--- config.mk ---
export PLATFORM = ihp-sg13g2
export DESIGN_NAME = keypad_scan_ctrl
export DESIGN_NICKNAME = d
export VERILOG_FILES = /design/src/rtl/keypad_scan_ctrl.sv
export SDC_FILE = /design/constraint.sdc
export NUM_CORES = 1
export LEC_CHECK = 0
export BUFFER_PORTS_ARGS = -buffer_cell sg13g2_buf_2
export CAP_MARGIN = 20
export CELL_PAD_IN_SITES_DETAIL_PLACEMENT = 1
export CELL_PAD_IN_SITES_GLOBAL_PLACEMENT = 1
export CORE_MARGIN = 18
export CORE_UTILIZATION = 47
export CTS_CLUSTER_DIAMETER = 200
export DETAILED_ROUTE_END_ITERATION = 10
export PLACE_DENSITY_LB_ADDON = 0.1
export SETUP_SLACK_MARGIN = 0.1
export SYNTH_ARGS = -nofsm -noshare
export SYNTH_HDL_FRONTEND = slang
export SYNTH_SLANG_ARGS = --single-unit
--- constraint.sdc ---
create_clock -name clk -period 1.5 [get_ports clk]
set_input_delay 0.225 -clock clk [delete_from_list [all_inputs] [get_ports clk]]
set_output_delay 0.225 -clock clk [all_outputs]
set_load 0.02 [all_outputs]
--- src/rtl/keypad_scan_ctrl.sv ---
// keypad_scan_ctrl
//   Scan controller for the 12-key launchpad keypad. Drives the 12:1 key-line
//   mux select, samples the mux output once per select dwell, debounces whole
//   scan frames and reports one key code with a single-cycle valid per press.
//
// Ports:
//   clk       system clock, rising edge
//   rst_n     synchronous active-low reset
//   scan_en   1 = scanning advances, 0 = scan and debounce state frozen
//   D_out     selected key line from the mux, 1 = pressed
//   B_in      mux select, 0-9 = D0-D9, 10 = D_sharp, 11 = D_star
//   key_code  last accepted key code (0-11)
//   key_valid one-cycle pulse when a new press is accepted
//   key_held  level, high while the accepted key is considered held
module keypad_scan_ctrl #(
    parameter int unsigned DWELL    = 4,
    parameter int unsigned DEBOUNCE = 3
) (
    input  logic       clk,
    input  logic       rst_n,
    input  logic       scan_en,
    input  logic       D_out,
    output logic [3:0] B_in,
    output logic [3:0] key_code,
    output logic       key_valid,
    output logic       key_held
);

    localparam int unsigned DW = (DWELL > 1) ? $clog2(DWELL) : 1;
    localparam int unsigned CW = $clog2(DEBOUNCE + 1);
    localparam logic [DW-1:0] DWELL_LAST = DW'(DWELL - 1);
    localparam logic [CW-1:0] CNT_DONE   = CW'(DEBOUNCE);
    localparam logic [3:0]    LAST_KEY   = 4'd11;

    typedef enum logic [1:0] {
        IDLE,
        CAND,
        HELD,
        REL
    } state_t;

    state_t        state;
    logic [DW-1:0] dwell;
    logic          any_pressed;
    logic [3:0]    first_code;
    logic [3:0]    cand;
    logic [CW-1:0] cnt;

    // Completed-frame view at the frame-end edge: the index-11 sample is
    // folded in here because the accumulator has not yet registered it.
    logic          frm_any;
    logic [3:0]    frm_code;
    logic [CW-1:0] cnt_next;
    logic          cnt_hit;

    always_comb begin
        frm_any  = any_pressed | D_out;
        frm_code = any_pressed ? first_code : B_in;
        cnt_next = cnt + CW'(1);
        cnt_hit  = (cnt_next == CNT_DONE);
    end

    always_ff @(posedge clk) begin
        if (!rst_n) begin
            state       <= IDLE;
            dwell       <= '0;
            B_in        <= '0;
            any_pressed <= 1'b0;
            first_code  <= '0;
            cand        <= '0;
            cnt         <= '0;
            key_code    <= '0;
            key_valid   <= 1'b0;
            key_held    <= 1'b0;
        end else begin
            key_valid <= 1'b0;
            if (scan_en) begin
                if (dwell == DWELL_LAST) begin
                    dwell <= '0;
                    if (B_in == LAST_KEY) begin
                        B_in        <= '0;
                        any_pressed <= 1'b0;
                        first_code  <= '0;
                        case (state)
                            IDLE: begin
                                if (frm_any) begin
                                    cand <= frm_code;
                                    cnt  <= CW'(1);
                                    if (DEBOUNCE == 1) begin
                                        key_code  <= frm_code;
                                        key_valid <= 1'b1;
                                        key_held  <= 1'b1;
                                        state     <= HELD;
                                    end else begin
                                        state <= CAND;
                                    end
                                end
                            end
                            CAND: begin
                                if (!frm_any) begin
                                    cnt   <= '0;
                                    state <= IDLE;
                                end else if (frm_code == cand) begin
                                    cnt <= cnt_next;
                                    if (cnt_hit) begin
                                        key_code  <= cand;
                                        key_valid <= 1'b1;
                                        key_held  <= 1'b1;
                                        state     <= HELD;
                                    end
                                end else begin
                                    cand <= frm_code;
                                    cnt  <= CW'(1);
                                end
                            end
                            HELD: begin
                                if (!frm_any) begin
                                    cnt <= CW'(1);
                                    // A single empty frame already satisfies a
                                    // one-frame release.
                                    if (DEBOUNCE == 1) begin
                                        key_held <= 1'b0;
                                        state    <= IDLE;
                                    end else begin
                                        state <= REL;
                                    end
                                end
                            end
                            REL: begin
                                if (frm_any) begin
                                    state <= HELD;
                                end else if (cnt_hit) begin
                                    cnt      <= '0;
                                    key_held <= 1'b0;
                                    state    <= IDLE;
                                end else begin
                                    cnt <= cnt_next;
                                end
                            end
                            default: state <= IDLE;
                        endcase
                    end else begin
                        B_in <= B_in + 4'd1;
                        if (D_out && !any_pressed) begin
                            any_pressed <= 1'b1;
                            first_code  <= B_in;
                        end
                    end
                end else begin
                    dwell <= dwell + DW'(1);
                end
            end
        end
    end

endmodule

==> results of run 1 <==
[report_power, final]
group          switching, W  internal (W)
combinational     0.0000325     0.0000144
clock              0.000152      0.000129
sequential       0.00000576      0.000909
total              0.000191       0.00105
[kinds of logic (layout without fill, tap and decap cells)]
| logic type | Yosys count | count (layout) | share of synthesized area, % |
|---|---|---|---|
| flip-flops | 25 | 25 | 48.49 |
| other | 1 | 25 | 0.2874 |
| XOR/XNOR | 9 | 9 | 5.173 |
| buffers and inverters | 17 | 43 | 5.029 |
| AO/OA/AOI/OAI | 29 | 29 | 12.21 |
| AND/OR/NAND/NOR | 65 | 65 | 23.06 |
| multiplexers | 8 | 8 | 5.747 |
[worst max-delay path: stages (launching register included)]
cell	delay (ps)
sg13g2_dfrbpq_2	240
sg13g2_mux2_1	200
sg13g2_xnor2_1	140
sg13g2_nand4_1	210
sg13g2_nor3_2	220
sg13g2_mux2_1	200
[placed cells by master, fill, tap and decap left out]
cell type,n
sg13g2_a21o_1,1
sg13g2_a21oi_1,9
sg13g2_a221oi_1,7
sg13g2_a22oi_1,2
sg13g2_and2_1,7
sg13g2_and3_1,3
sg13g2_and4_1,1
sg13g2_buf_1,10
sg13g2_buf_2,14
sg13g2_buf_4,5
sg13g2_dfrbpq_1,24
sg13g2_dfrbpq_2,1
sg13g2_inv_1,14
sg13g2_mux2_1,8
sg13g2_nand2_1,6
sg13g2_nand2b_1,2
sg13g2_nand3_1,4
sg13g2_nand4_1,3
sg13g2_nor2_1,21
sg13g2_nor2b_1,2
sg13g2_nor3_1,7
sg13g2_nor3_2,1
sg13g2_nor4_1,2
sg13g2_o21ai_1,10
sg13g2_or2_1,4
sg13g2_or3_1,1
sg13g2_or4_1,1
sg13g2_tiehi,25
sg13g2_xnor2_1,5
sg13g2_xor2_1,4
[sequential cells by signal (all words and copies together) (netlist names)]
name,count
B_in,4
cand,4
first_code,4
key_code,4
cnt,2
dwell,2
state,2
any_pressed,1
key_held,1
key_valid,1
[metrics by stage]
stage,hold slack (ps),total power [W],setup slack [ps]
3_3_place_gp,317.3,0.0009706,197.6
5_1_grt,202.9,0.001281,85.32
6_report,209.0,0.001243,164.5
4_1_cts,201.1,0.001251,119.7
3_5_place_dp,328.8,0.0009728,130.0
2_1_floorplan,297.2,0.0009566,216.0
[worst max path at each step]
stage                           start          end  slack [ps]  depth (start not counted)
after floorplan               B_in[0]  key_code[0]         220                          6
after global placement        scan_en     key_held         200                          7
after detailed placement      scan_en     key_held         130                          7
after CTS                 any_pressed     key_held         120                          6
after global routing      any_pressed  key_code[2]          90                          5
final                     any_pressed  key_code[2]         160                          5
[routing by layer]
metal   GRT usage (%)  vias up
Metal1              -      632
Metal2          14.87      533
Metal3          7.576       20
Metal4              0        0
Metal5              0        -
[cell type report]
| class | instances | area [um2] | area share [%] |
|---|---|---|---|
| flip-flops and latches | 25 | 1227 | 41.96 |
| multi-input cells | 111 | 1167 | 39.91 |
| repair buffers | 24 | 199.6 | 6.828 |
| tie cells | 25 | 181.4 | 6.207 |
| clock buffers | 5 | 72.58 | 2.483 |
| inverters | 11 | 59.88 | 2.048 |
| clock inverters | 3 | 16.33 | 0.5587 |
==> qor.log, run 1 <==
qor: cts.cts_buffer_depth 2
qor: critical_path.timing.reg2reg.setup_slack 160 ps
qor: floorplan.rows 19
qor: logic_synthesis.ys_top_cells_by_area sg13g2_dfrbpq_1 48%, sg13g2_nor2_1 6.0%, sg13g2_mux2_1 5.7%
qor: pwr.cellLeakagePower 135.6 nW
qor: grt.grt_first_pass_wirelength 7.300 mm
qor: final_layout.stdcell_area 2923 um2
qor: critical_path.cp-start-kind register
qor: sta.worst_clock_skew 5.572 ps
qor: floorplan.design.core.area 5240 um2
qor: detailed_routing.route.detailed.drc 0
qor: sta.fmaxAchievable 748.8 MHz
qor: detailed_routing.first_iter_violations 52
qor: placed_design.io_buffers 13
qor: grt.gr-total-overflow 0
qor: logic_synthesis.syn-cell-area 2526 um2
qor: grt.pin_count_of_the_biggest_net_entering_global_routing 9
qor: final_layout.p_r_area_growth_vs_syn 15.73%
qor: cts.cts.htree.levels 2
qor: placed_design.dp_cells 196
qor: worst_hold_path.hold_depth 2
qor: pwr.power_density 425.4 nW/um2
qor: outcome.run_status complete, no violations
qor: sta.layout_worst_path_cycle_share 89.03%
qor: worst_hold_path.worstHoldEndpoint first_code[3]
qor: floorplan.floorplan.initialDensity 48.20%
qor: final_layout.finish.net_count 207
qor: final_layout.final_cells 204
qor: final_layout.finalCoreUtilization 55.78%
qor: sta.unrepaired_setup_endpoints_after_global_routing true
qor: worst_hold_path.class_of_the_most_critical_hold_timing_path input port to register
qor: sta.timing_worst_slew_pin_value 294.4 ps
qor: detailed_routing.wl_per_cell 22.17 um
qor: sta.report.final.setup_viol 0
qor: logic_synthesis.synth_most_common_cell sg13g2_dfrbpq_1
qor: detailed_routing.antenna_nets_post_route 0
qor: sta.fin_tns_setup 0 ps
qor: critical_path.r2r_end key_code[2]
qor: final_layout.diodes 0
qor: detailed_routing.wl_metal4 103 um
qor: sta.slew_viol_final 0
qor: critical_path.cp_data_arrival_time 1420 ps
qor: sta.timing.slew.headroom 88.26%
qor: cts.clockRootBuffer sg13g2_buf_4
qor: sta.final_period_minus_worst_setup_slack 1335 ps
qor: cts.clock_latency_on_the_worst_skew_pair 200 ps
qor: detailed_routing.routed_via_density 5.809
qor: sta.finalHoldViolations 0
qor: detailed_routing.metal2_length 2.602 mm
qor: final_layout.num-fill-cells 361
qor: run.drv_cap 0
qor: logic_synthesis.dominantRegCellSynth sg13g2_dfrbpq_1
qor: floorplan.floorplan.die_area 11950 um2
qor: cts.post_cts_resize_count 0
qor: critical_path.r2r_start any_pressed
qor: logic_synthesis.synth.yosys.seq_area_share 48.49%
qor: sta.drv_fanout 0
qor: grt.gr-usage-all-layers 5.363%
qor: logic_synthesis.synthDistinctLibCells 29
qor: critical_path.endpoint_kind register
qor: floorplan.die_width 109.3 um
qor: placed_design.placement.cell_area 2830 um2
qor: critical_path.worstPathRequired 1580 ps
qor: logic_synthesis.avgSynthCellArea 16.40 um2
qor: pwr.vdd_drop_max 4.209 mV
qor: detailed_routing.topRoutingLayerUsed Metal4
qor: logic_synthesis.synth_top_cells_by_count 25 x sg13g2_dfrbpq_1, 21 x sg13g2_nor2_1, 11 x sg13g2_inv_1, 10 x sg13g2_o21ai_1, 9 x sg13g2_a21oi_1
qor: floorplan.ioPinCount 14
qor: floorplan.tap_cells 0
qor: cts.cts.clk_slew.worst_paths 50 ps
qor: cts.cts_tree built
qor: cts.clock-sinks 25
qor: final_layout.share_of_layout_cells_above_drive_strength_1 10.29%
qor: detailed_routing.route.metal3.wl 1.816 mm
qor: logic_synthesis.ys_warn_count 1
qor: detailed_routing.vias 1185
qor: critical_path.r2r_cells 5
qor: cts.cts.repair_timing.setup_buffer_count 0
qor: logic_synthesis.synth.top_cell.area_share 48.49%
qor: logic_synthesis.post-synth-top-area-cell sg13g2_dfrbpq_1
qor: logic_synthesis.ys_ff_latch 25
qor: grt.grt_antenna_before_repair 0
qor: detailed_routing.drtPass1Iterations 4
qor: critical_path.critPathMaxFanout 7
qor: grt.grt_pass1_vias 1201
qor: logic_synthesis.post_synth_inst_count 154
qor: critical_path.critPathKind register to register
qor: floorplan.die-height 109.3 um
qor: cts.cts_hold_buf 0
qor: cts.numCtsBuffers 5
qor: worst_hold_path.hold_path_startpoint rst_n
qor: placed_design.finalWeightedCongestion 0.4542
qor: placed_design.dp_hpwl 3.453 mm
qor: detailed_routing.wirelength 4.523 mm
(Power assumes the default switching activity.)
==> run 2: changes to the inputs <==
--- a/config.mk
+++ b/config.mk
@@ -9,6 +9,7 @@
 export CAP_MARGIN = 20
 export CELL_PAD_IN_SITES_DETAIL_PLACEMENT = 1
 export CELL_PAD_IN_SITES_GLOBAL_PLACEMENT = 1
+export CORE_ASPECT_RATIO = 0.75
 export CORE_MARGIN = 18
 export CORE_UTILIZATION = 47
 export CTS_CLUSTER_DIAMETER = 200
==> run 2 against run 1 <==
Cell area grew 0.56%. Combinational power fell by 1%. Worst hold slack barely moved. Sequential power barely moved. Largest power group unchanged. Critical path depth unchanged. Clock power about the same. Setup slack improved by 56 ps. Die area increased by 0.46%. Cell count grew 0.98%.
==> qor.log, run 2 (synthesis results as in run 1) <==
qor: sta.report.final.setup_viol 0
qor: floorplan.die-height 99.49 um
qor: detailed_routing.route.metal3.wl 2.059 mm
qor: final_layout.final_cells 206
qor: final_layout.diodes 0
qor: detailed_routing.wl_metal4 127 um
qor: detailed_routing.wl_per_cell 22.78 um
qor: final_layout.mostFrequentLayoutCells 25 x sg13g2_tiehi, 24 x sg13g2_dfrbpq_1, 21 x sg13g2_nor2_1
qor: placed_design.placement.cell_area 2830 um2
qor: detailed_routing.antenna_nets_post_route 0
qor: floorplan.die_width 120.6 um
qor: placed_design.finalWeightedCongestion 0.4548
qor: floorplan.tap_cells 0
qor: pwr.cellLeakagePower 120.0 nW
qor: grt.gr-usage-all-layers 6.040%
qor: sta.fmaxAchievable 781.8 MHz
qor: grt.grt_pass1_vias 1293
qor: pwr.total_power 0.001243 W
qor: detailed_routing.metal2_length 2.506 mm
qor: grt.grt_antenna_before_repair 0
qor: cts.cts_buffer_depth 2
qor: cts.clockRootBuffer sg13g2_buf_4
qor: cts.cts_tree built
qor: final_layout.share_of_layout_cells_above_drive_strength_1 10.68%
qor: placed_design.dp_cells 196
qor: critical_path.endpoint_kind register
qor: cts.cts.clk_slew.worst_paths 50 ps
qor: final_layout.mostFrequentLayoutCell sg13g2_tiehi
qor: sta.unrepaired_setup_endpoints_after_global_routing true
qor: critical_path.r2r_start any_pressed
qor: critical_path.cp-start-kind register
qor: sta.slew_viol_final 0
qor: grt.pin_count_of_the_biggest_net_entering_global_routing 9
qor: sta.layout_worst_path_cycle_share 85.28%
qor: sta.timing.slew.headroom 89.85%
qor: sta.worst_clock_skew 3.368 ps
qor: detailed_routing.route.detailed.drc 0
qor: detailed_routing.routed_via_density 5.811
qor: final_layout.p_r_area_growth_vs_syn 16.38%
qor: critical_path.endpoint key_code[3]
qor: critical_path.critPathKind register to register
qor: outcome.run_status complete, no violations
qor: critical_path.critPathMaxFanout 6
qor: floorplan.floorplan.initialDensity 49.71%
qor: sta.timing_worst_slew_pin_value 254.4 ps
qor: floorplan.floorplan.die_area 12000 um2
qor: run.drv_cap 0
qor: cts.clock_latency_on_the_worst_skew_pair 200 ps
qor: pwr.power_density 423.0 nW/um2
qor: critical_path.timing.reg2reg.setup_slack 220 ps
qor: placed_design.dp_hpwl 3.759 mm
qor: cts.cts.htree.levels 2
qor: critical_path.setup.worst_path.start any_pressed
qor: placed_design.io_buffers 13
qor: sta.drv_fanout 0
qor: critical_path.worstPathRequired 1590 ps
qor: critical_path.r2r_cells 5
qor: floorplan.ioPinCount 14
qor: grt.gr-total-overflow 0
qor: cts.clock-sinks 25
qor: final_layout.finish.net_count 209
qor: detailed_routing.first_iter_violations 61
qor: floorplan.rows 16
qor: pwr.vdd_drop_max 2.343 mV
qor: sta.finalHoldViolations 0
qor: floorplan.design.core.area 5080 um2
qor: sta.fin_tns_setup 0 ps
qor: detailed_routing.wirelength 4.693 mm
qor: sta.timing.hold.ws 208.7 ps
qor: critical_path.cp_data_arrival_time 1360 ps
qor: final_layout.stdcell_area 2939 um2
qor: critical_path.r2r_end key_code[3]
qor: cts.cts_hold_buf 0
qor: grt.grt_first_pass_wirelength 7.948 mm
qor: sta.final_period_minus_worst_setup_slack 1279 ps
qor: detailed_routing.drtPass1Iterations 4
qor: cts.numCtsBuffers 5
qor: worst_hold_path.class_of_the_most_critical_hold_timing_path input port to register
qor: detailed_routing.vias 1197
[run 2: cell types whose count changed in the layout (fill, tap and decap cells not counted), sizes merged]
cell  previous run  this run
buf             29        31
[run 2: layer usage]
| metal | part of all wire, % | GRT usage [%] |
|---|---|---|
| Metal5 | 0 | 0 |
| Metal4 | 2.7 | 0.04072 |
| Metal3 | 44 | 9.096 |
| Metal2 | 53 | 15.92 |
[run 2: timing repair]
item | 4_1_cts | 5_1_grt
setup buffers | 0 | 2
endpoints found under the setup margin | 0 | 10
resized for setup | 0 | 3
hold endpoints to repair | 0 | 0
[run 2: stage by stage]
| step | utilization, % | worst slack [ps] |
|---|---|---|
| after floorplan | - | 216.0 |
| final | 57.86 | 220.8 |
| after CTS | 57.46 | 159.7 |
| after global placement | 55.71 | 154.6 |
| after global routing | 57.86 | 93.31 |
| after detailed placement | 55.71 | 127.0 |
[run 2: worst min-delay path by stage]
stage                               end          start  cells past startpoint  slack, ps
final                     first_code[2]          rst_n                      3        210
after global routing      first_code[3]          rst_n                      2        210
after CTS                 first_code[2]          rst_n                      3        200
after detailed placement  first_code[0]  first_code[0]                      2        320
after global placement    first_code[0]  first_code[0]                      2        320
after floorplan           first_code[0]  first_code[0]                      2        300
[run 2: critical path: stages (launching register included)]
cell	delay, ps
sg13g2_dfrbpq_2	230
sg13g2_mux2_1	200
sg13g2_xnor2_1	110
sg13g2_nand4_1	190
sg13g2_nor3_2	220
sg13g2_mux2_1	210
[run 2: where the power goes]
part | switching (W) | internal (W)
Clock | 0.000153 | 0.000129
Sequential | 0.00000559 | 0.000909
Combinational | 0.0000319 | 0.0000144
[run 2: layout make-up]
class | count | area, um2
Clock buffer | 5 | 72.58
Clock inverter | 3 | 16.33
Fill cell | 373 | 2141
Inverter | 11 | 61.69
Multi-Input combinational cell | 111 | 1167
Sequential cell | 25 | 1227
Tie cell | 25 | 181.4
Timing Repair Buffer | 26 | 214.1
==> run 3: changes to the inputs <==
--- a/config.mk
+++ b/config.mk
@@ -10,11 +10,10 @@
 export CELL_PAD_IN_SITES_DETAIL_PLACEMENT = 1
 export CELL_PAD_IN_SITES_GLOBAL_PLACEMENT = 1
 export CORE_ASPECT_RATIO = 0.75
-export CORE_MARGIN = 18
 export CORE_UTILIZATION = 47
 export CTS_CLUSTER_DIAMETER = 200
 export DETAILED_ROUTE_END_ITERATION = 10
-export PLACE_DENSITY_LB_ADDON = 0.1
+export PLACE_DENSITY = 0.93
 export SETUP_SLACK_MARGIN = 0.1
 export SYNTH_ARGS = -nofsm -noshare
 export SYNTH_HDL_FRONTEND = slang
==> run 3 against run 2 <==
Cell count down 0.97%. Via count down 0.75%. Sequential power about the same.
==> qor.log, run 3 (synthesis results as in run 1) <==
qor: final_layout.diodes 0
qor: grt.gr-total-overflow 0
qor: cts.clockRootBuffer sg13g2_buf_4
qor: worst_hold_path.class_of_the_most_critical_hold_timing_path input port to register
qor: final_layout.sequential_cell_area 1227 um2
qor: detailed_routing.route.detailed.drc 0
qor: sta.timing.slew.headroom 90.96%
qor: detailed_routing.metal2_length 2.473 mm
qor: floorplan.die-height 98.49 um
qor: detailed_routing.antenna_nets_post_route 0
qor: final_layout.mostFrequentLayoutCells 25 x sg13g2_tiehi, 24 x sg13g2_dfrbpq_1, 20 x sg13g2_nor2_1
qor: detailed_routing.vias 1188
qor: floorplan.floorplan.initialDensity 49.71%
qor: sta.finalHoldViolations 0
qor: placed_design.dp_hpwl 3.599 mm
qor: pwr.power_density 425.9 nW/um2
qor: grt.gr-usage-all-layers 5.956%
qor: floorplan.floorplan.die_area 11780 um2
qor: floorplan.tap_cells 0
qor: run.drv_cap 0
qor: grt.grt_antenna_before_repair 0
qor: floorplan.ioPinCount 14
qor: sta.drv_fanout 0
qor: final_layout.stdcell_area 2925 um2
qor: pwr.vdd_drop_max 4.423 mV
qor: final_layout.num-fill-cells 364
qor: outcome.run_status complete, no violations
qor: cts.cts_buffer_depth 2
qor: detailed_routing.wl_metal4 113 um
qor: detailed_routing.wirelength 4.544 mm
qor: final_layout.final_cells 204
qor: cts.numCtsBuffers 5
qor: sta.unrepaired_setup_endpoints_after_global_routing false
qor: placed_design.dp_cells 196
qor: grt.grt_pass1_vias 1299
qor: cts.cts_hold_buf 0
qor: cts.cts.clk_slew.worst_paths 50 ps
qor: critical_path.endpoint_kind register
qor: critical_path.cp-start-kind register
qor: final_layout.mostFrequentLayoutCell sg13g2_tiehi
qor: detailed_routing.route.metal3.wl 1.936 mm
qor: grt.pin_count_of_the_biggest_net_entering_global_routing 9
qor: critical_path.worstPathRequired 1570 ps
qor: sta.timing_worst_slew_pin_value 226.7 ps
qor: critical_path.cp_data_arrival_time 1370 ps
qor: detailed_routing.first_iter_violations 67
qor: detailed_routing.routed_via_density 5.824
qor: final_layout.p_r_area_growth_vs_syn 15.80%
qor: sta.slew_viol_final 0
qor: placed_design.io_buffers 13
qor: cts.cts.htree.levels 2
qor: sta.fmaxAchievable 769.0 MHz
qor: final_layout.finish.net_count 207
qor: detailed_routing.wl_per_cell 22.27 um
qor: final_layout.share_of_layout_cells_above_drive_strength_1 10.29%
qor: floorplan.rows 16
qor: detailed_routing.drtPass1Iterations 4
qor: grt.grt_first_pass_wirelength 7.768 mm
qor: sta.final_period_minus_worst_setup_slack 1300 ps
qor: cts.cts_tree built
qor: floorplan.die_width 119.6 um
qor: critical_path.critPathKind register to register
qor: sta.fin_tns_setup 0 ps
qor: cts.clock-sinks 25
qor: placed_design.finalWeightedCongestion 0.4721
qor: sta.timing.hold.ws 220.2 ps
qor: final_layout.multiInputGateArea 1170 um2
qor: sta.report.final.setup_viol 0
qor: sta.worst_clock_skew 3.445 ps
qor: sta.layout_worst_path_cycle_share 86.69%
qor: placed_design.placement.cell_area 2830 um2
qor: critical_path.critPathMaxFanout 7
qor: cts.clock_latency_on_the_worst_skew_pair 200 ps
qor: floorplan.design.core.area 5080 um2
qor: pwr.cellLeakagePower 122.5 nW
-- run 3: cell types whose count changed in the layout (fill, tap and decap cells not counted) --
cell / delta
sg13g2_inv_2: -1
sg13g2_nor2_1: -1
sg13g2_buf_2: -1
sg13g2_buf_1: -1
sg13g2_nor2_2: +1
sg13g2_inv_1: +1
-- run 3: metrics by stage --
| stage | utilization [%] | total power [W] | setup slack (ps) |
|---|---|---|---|
| floorplan | - | 0.0009566 | 216.0 |
| global placement | 55.71 | 0.0009703 | 202.9 |
| detailed placement | 55.71 | 0.0009739 | 164.6 |
| CTS | 57.46 | 0.001256 | 159.1 |
| global route | 57.57 | 0.001292 | 102.3 |
| finish | 57.57 | 0.001246 | 199.6 |
-- run 3: worst paths after layout --
check	from	endpoint	slack [ps]	cells after the start
max	B_in[3]	key_held	200	6
min	rst_n	first_code[2]	220	3
max reg2reg	B_in[3]	key_held	200	6
min reg2reg	first_code[0]	first_code[0]	330	2
-- run 3: timing repair --
action                                  CTS  global route
endpoints found under the setup margin    0             6
setup buffers                             0             0
resized for setup                         0             2
-- run 3: report_power, final --
group	switching [W]	total, W	internal (W)
Combinational	0.0000333	0.0000478	0.0000145
Sequential	0.00000643	0.000915	0.000909
Clock	0.000153	0.000283	0.000129
Total	0.000193	0.00125	0.00105
-- run 3: cell type report --
cell class / instances / share of cell area, %
clock inverters: 3 / 0.5583
inverters: 11 / 2.047
repair buffers: 24 / 6.762
multi-input cells: 111 / 40.01
tie cells: 25 / 6.203
flip-flops and latches: 25 / 41.94
clock buffers: 5 / 2.481
-- run 3: critical path, cell delays in order (launching register included) --
cell	delay (ps)
sg13g2_dfrbpq_1	240
sg13g2_inv_1	110
sg13g2_or4_1	280
sg13g2_buf_1	150
sg13g2_or2_1	180
sg13g2_or3_1	150
sg13g2_a21oi_1	70
-- run 3: routing by layer --
| metal | share of wire [%] | GRT usage, % | vias up |
|---|---|---|---|
| Metal5 | 0.44 | 0 | - |
| Metal1 | - | - | 629 |
| Metal3 | 43 | 8.750 | 22 |
| Metal4 | 2.5 | 0 | 2 |
| Metal2 | 54 | 16.05 | 535 |
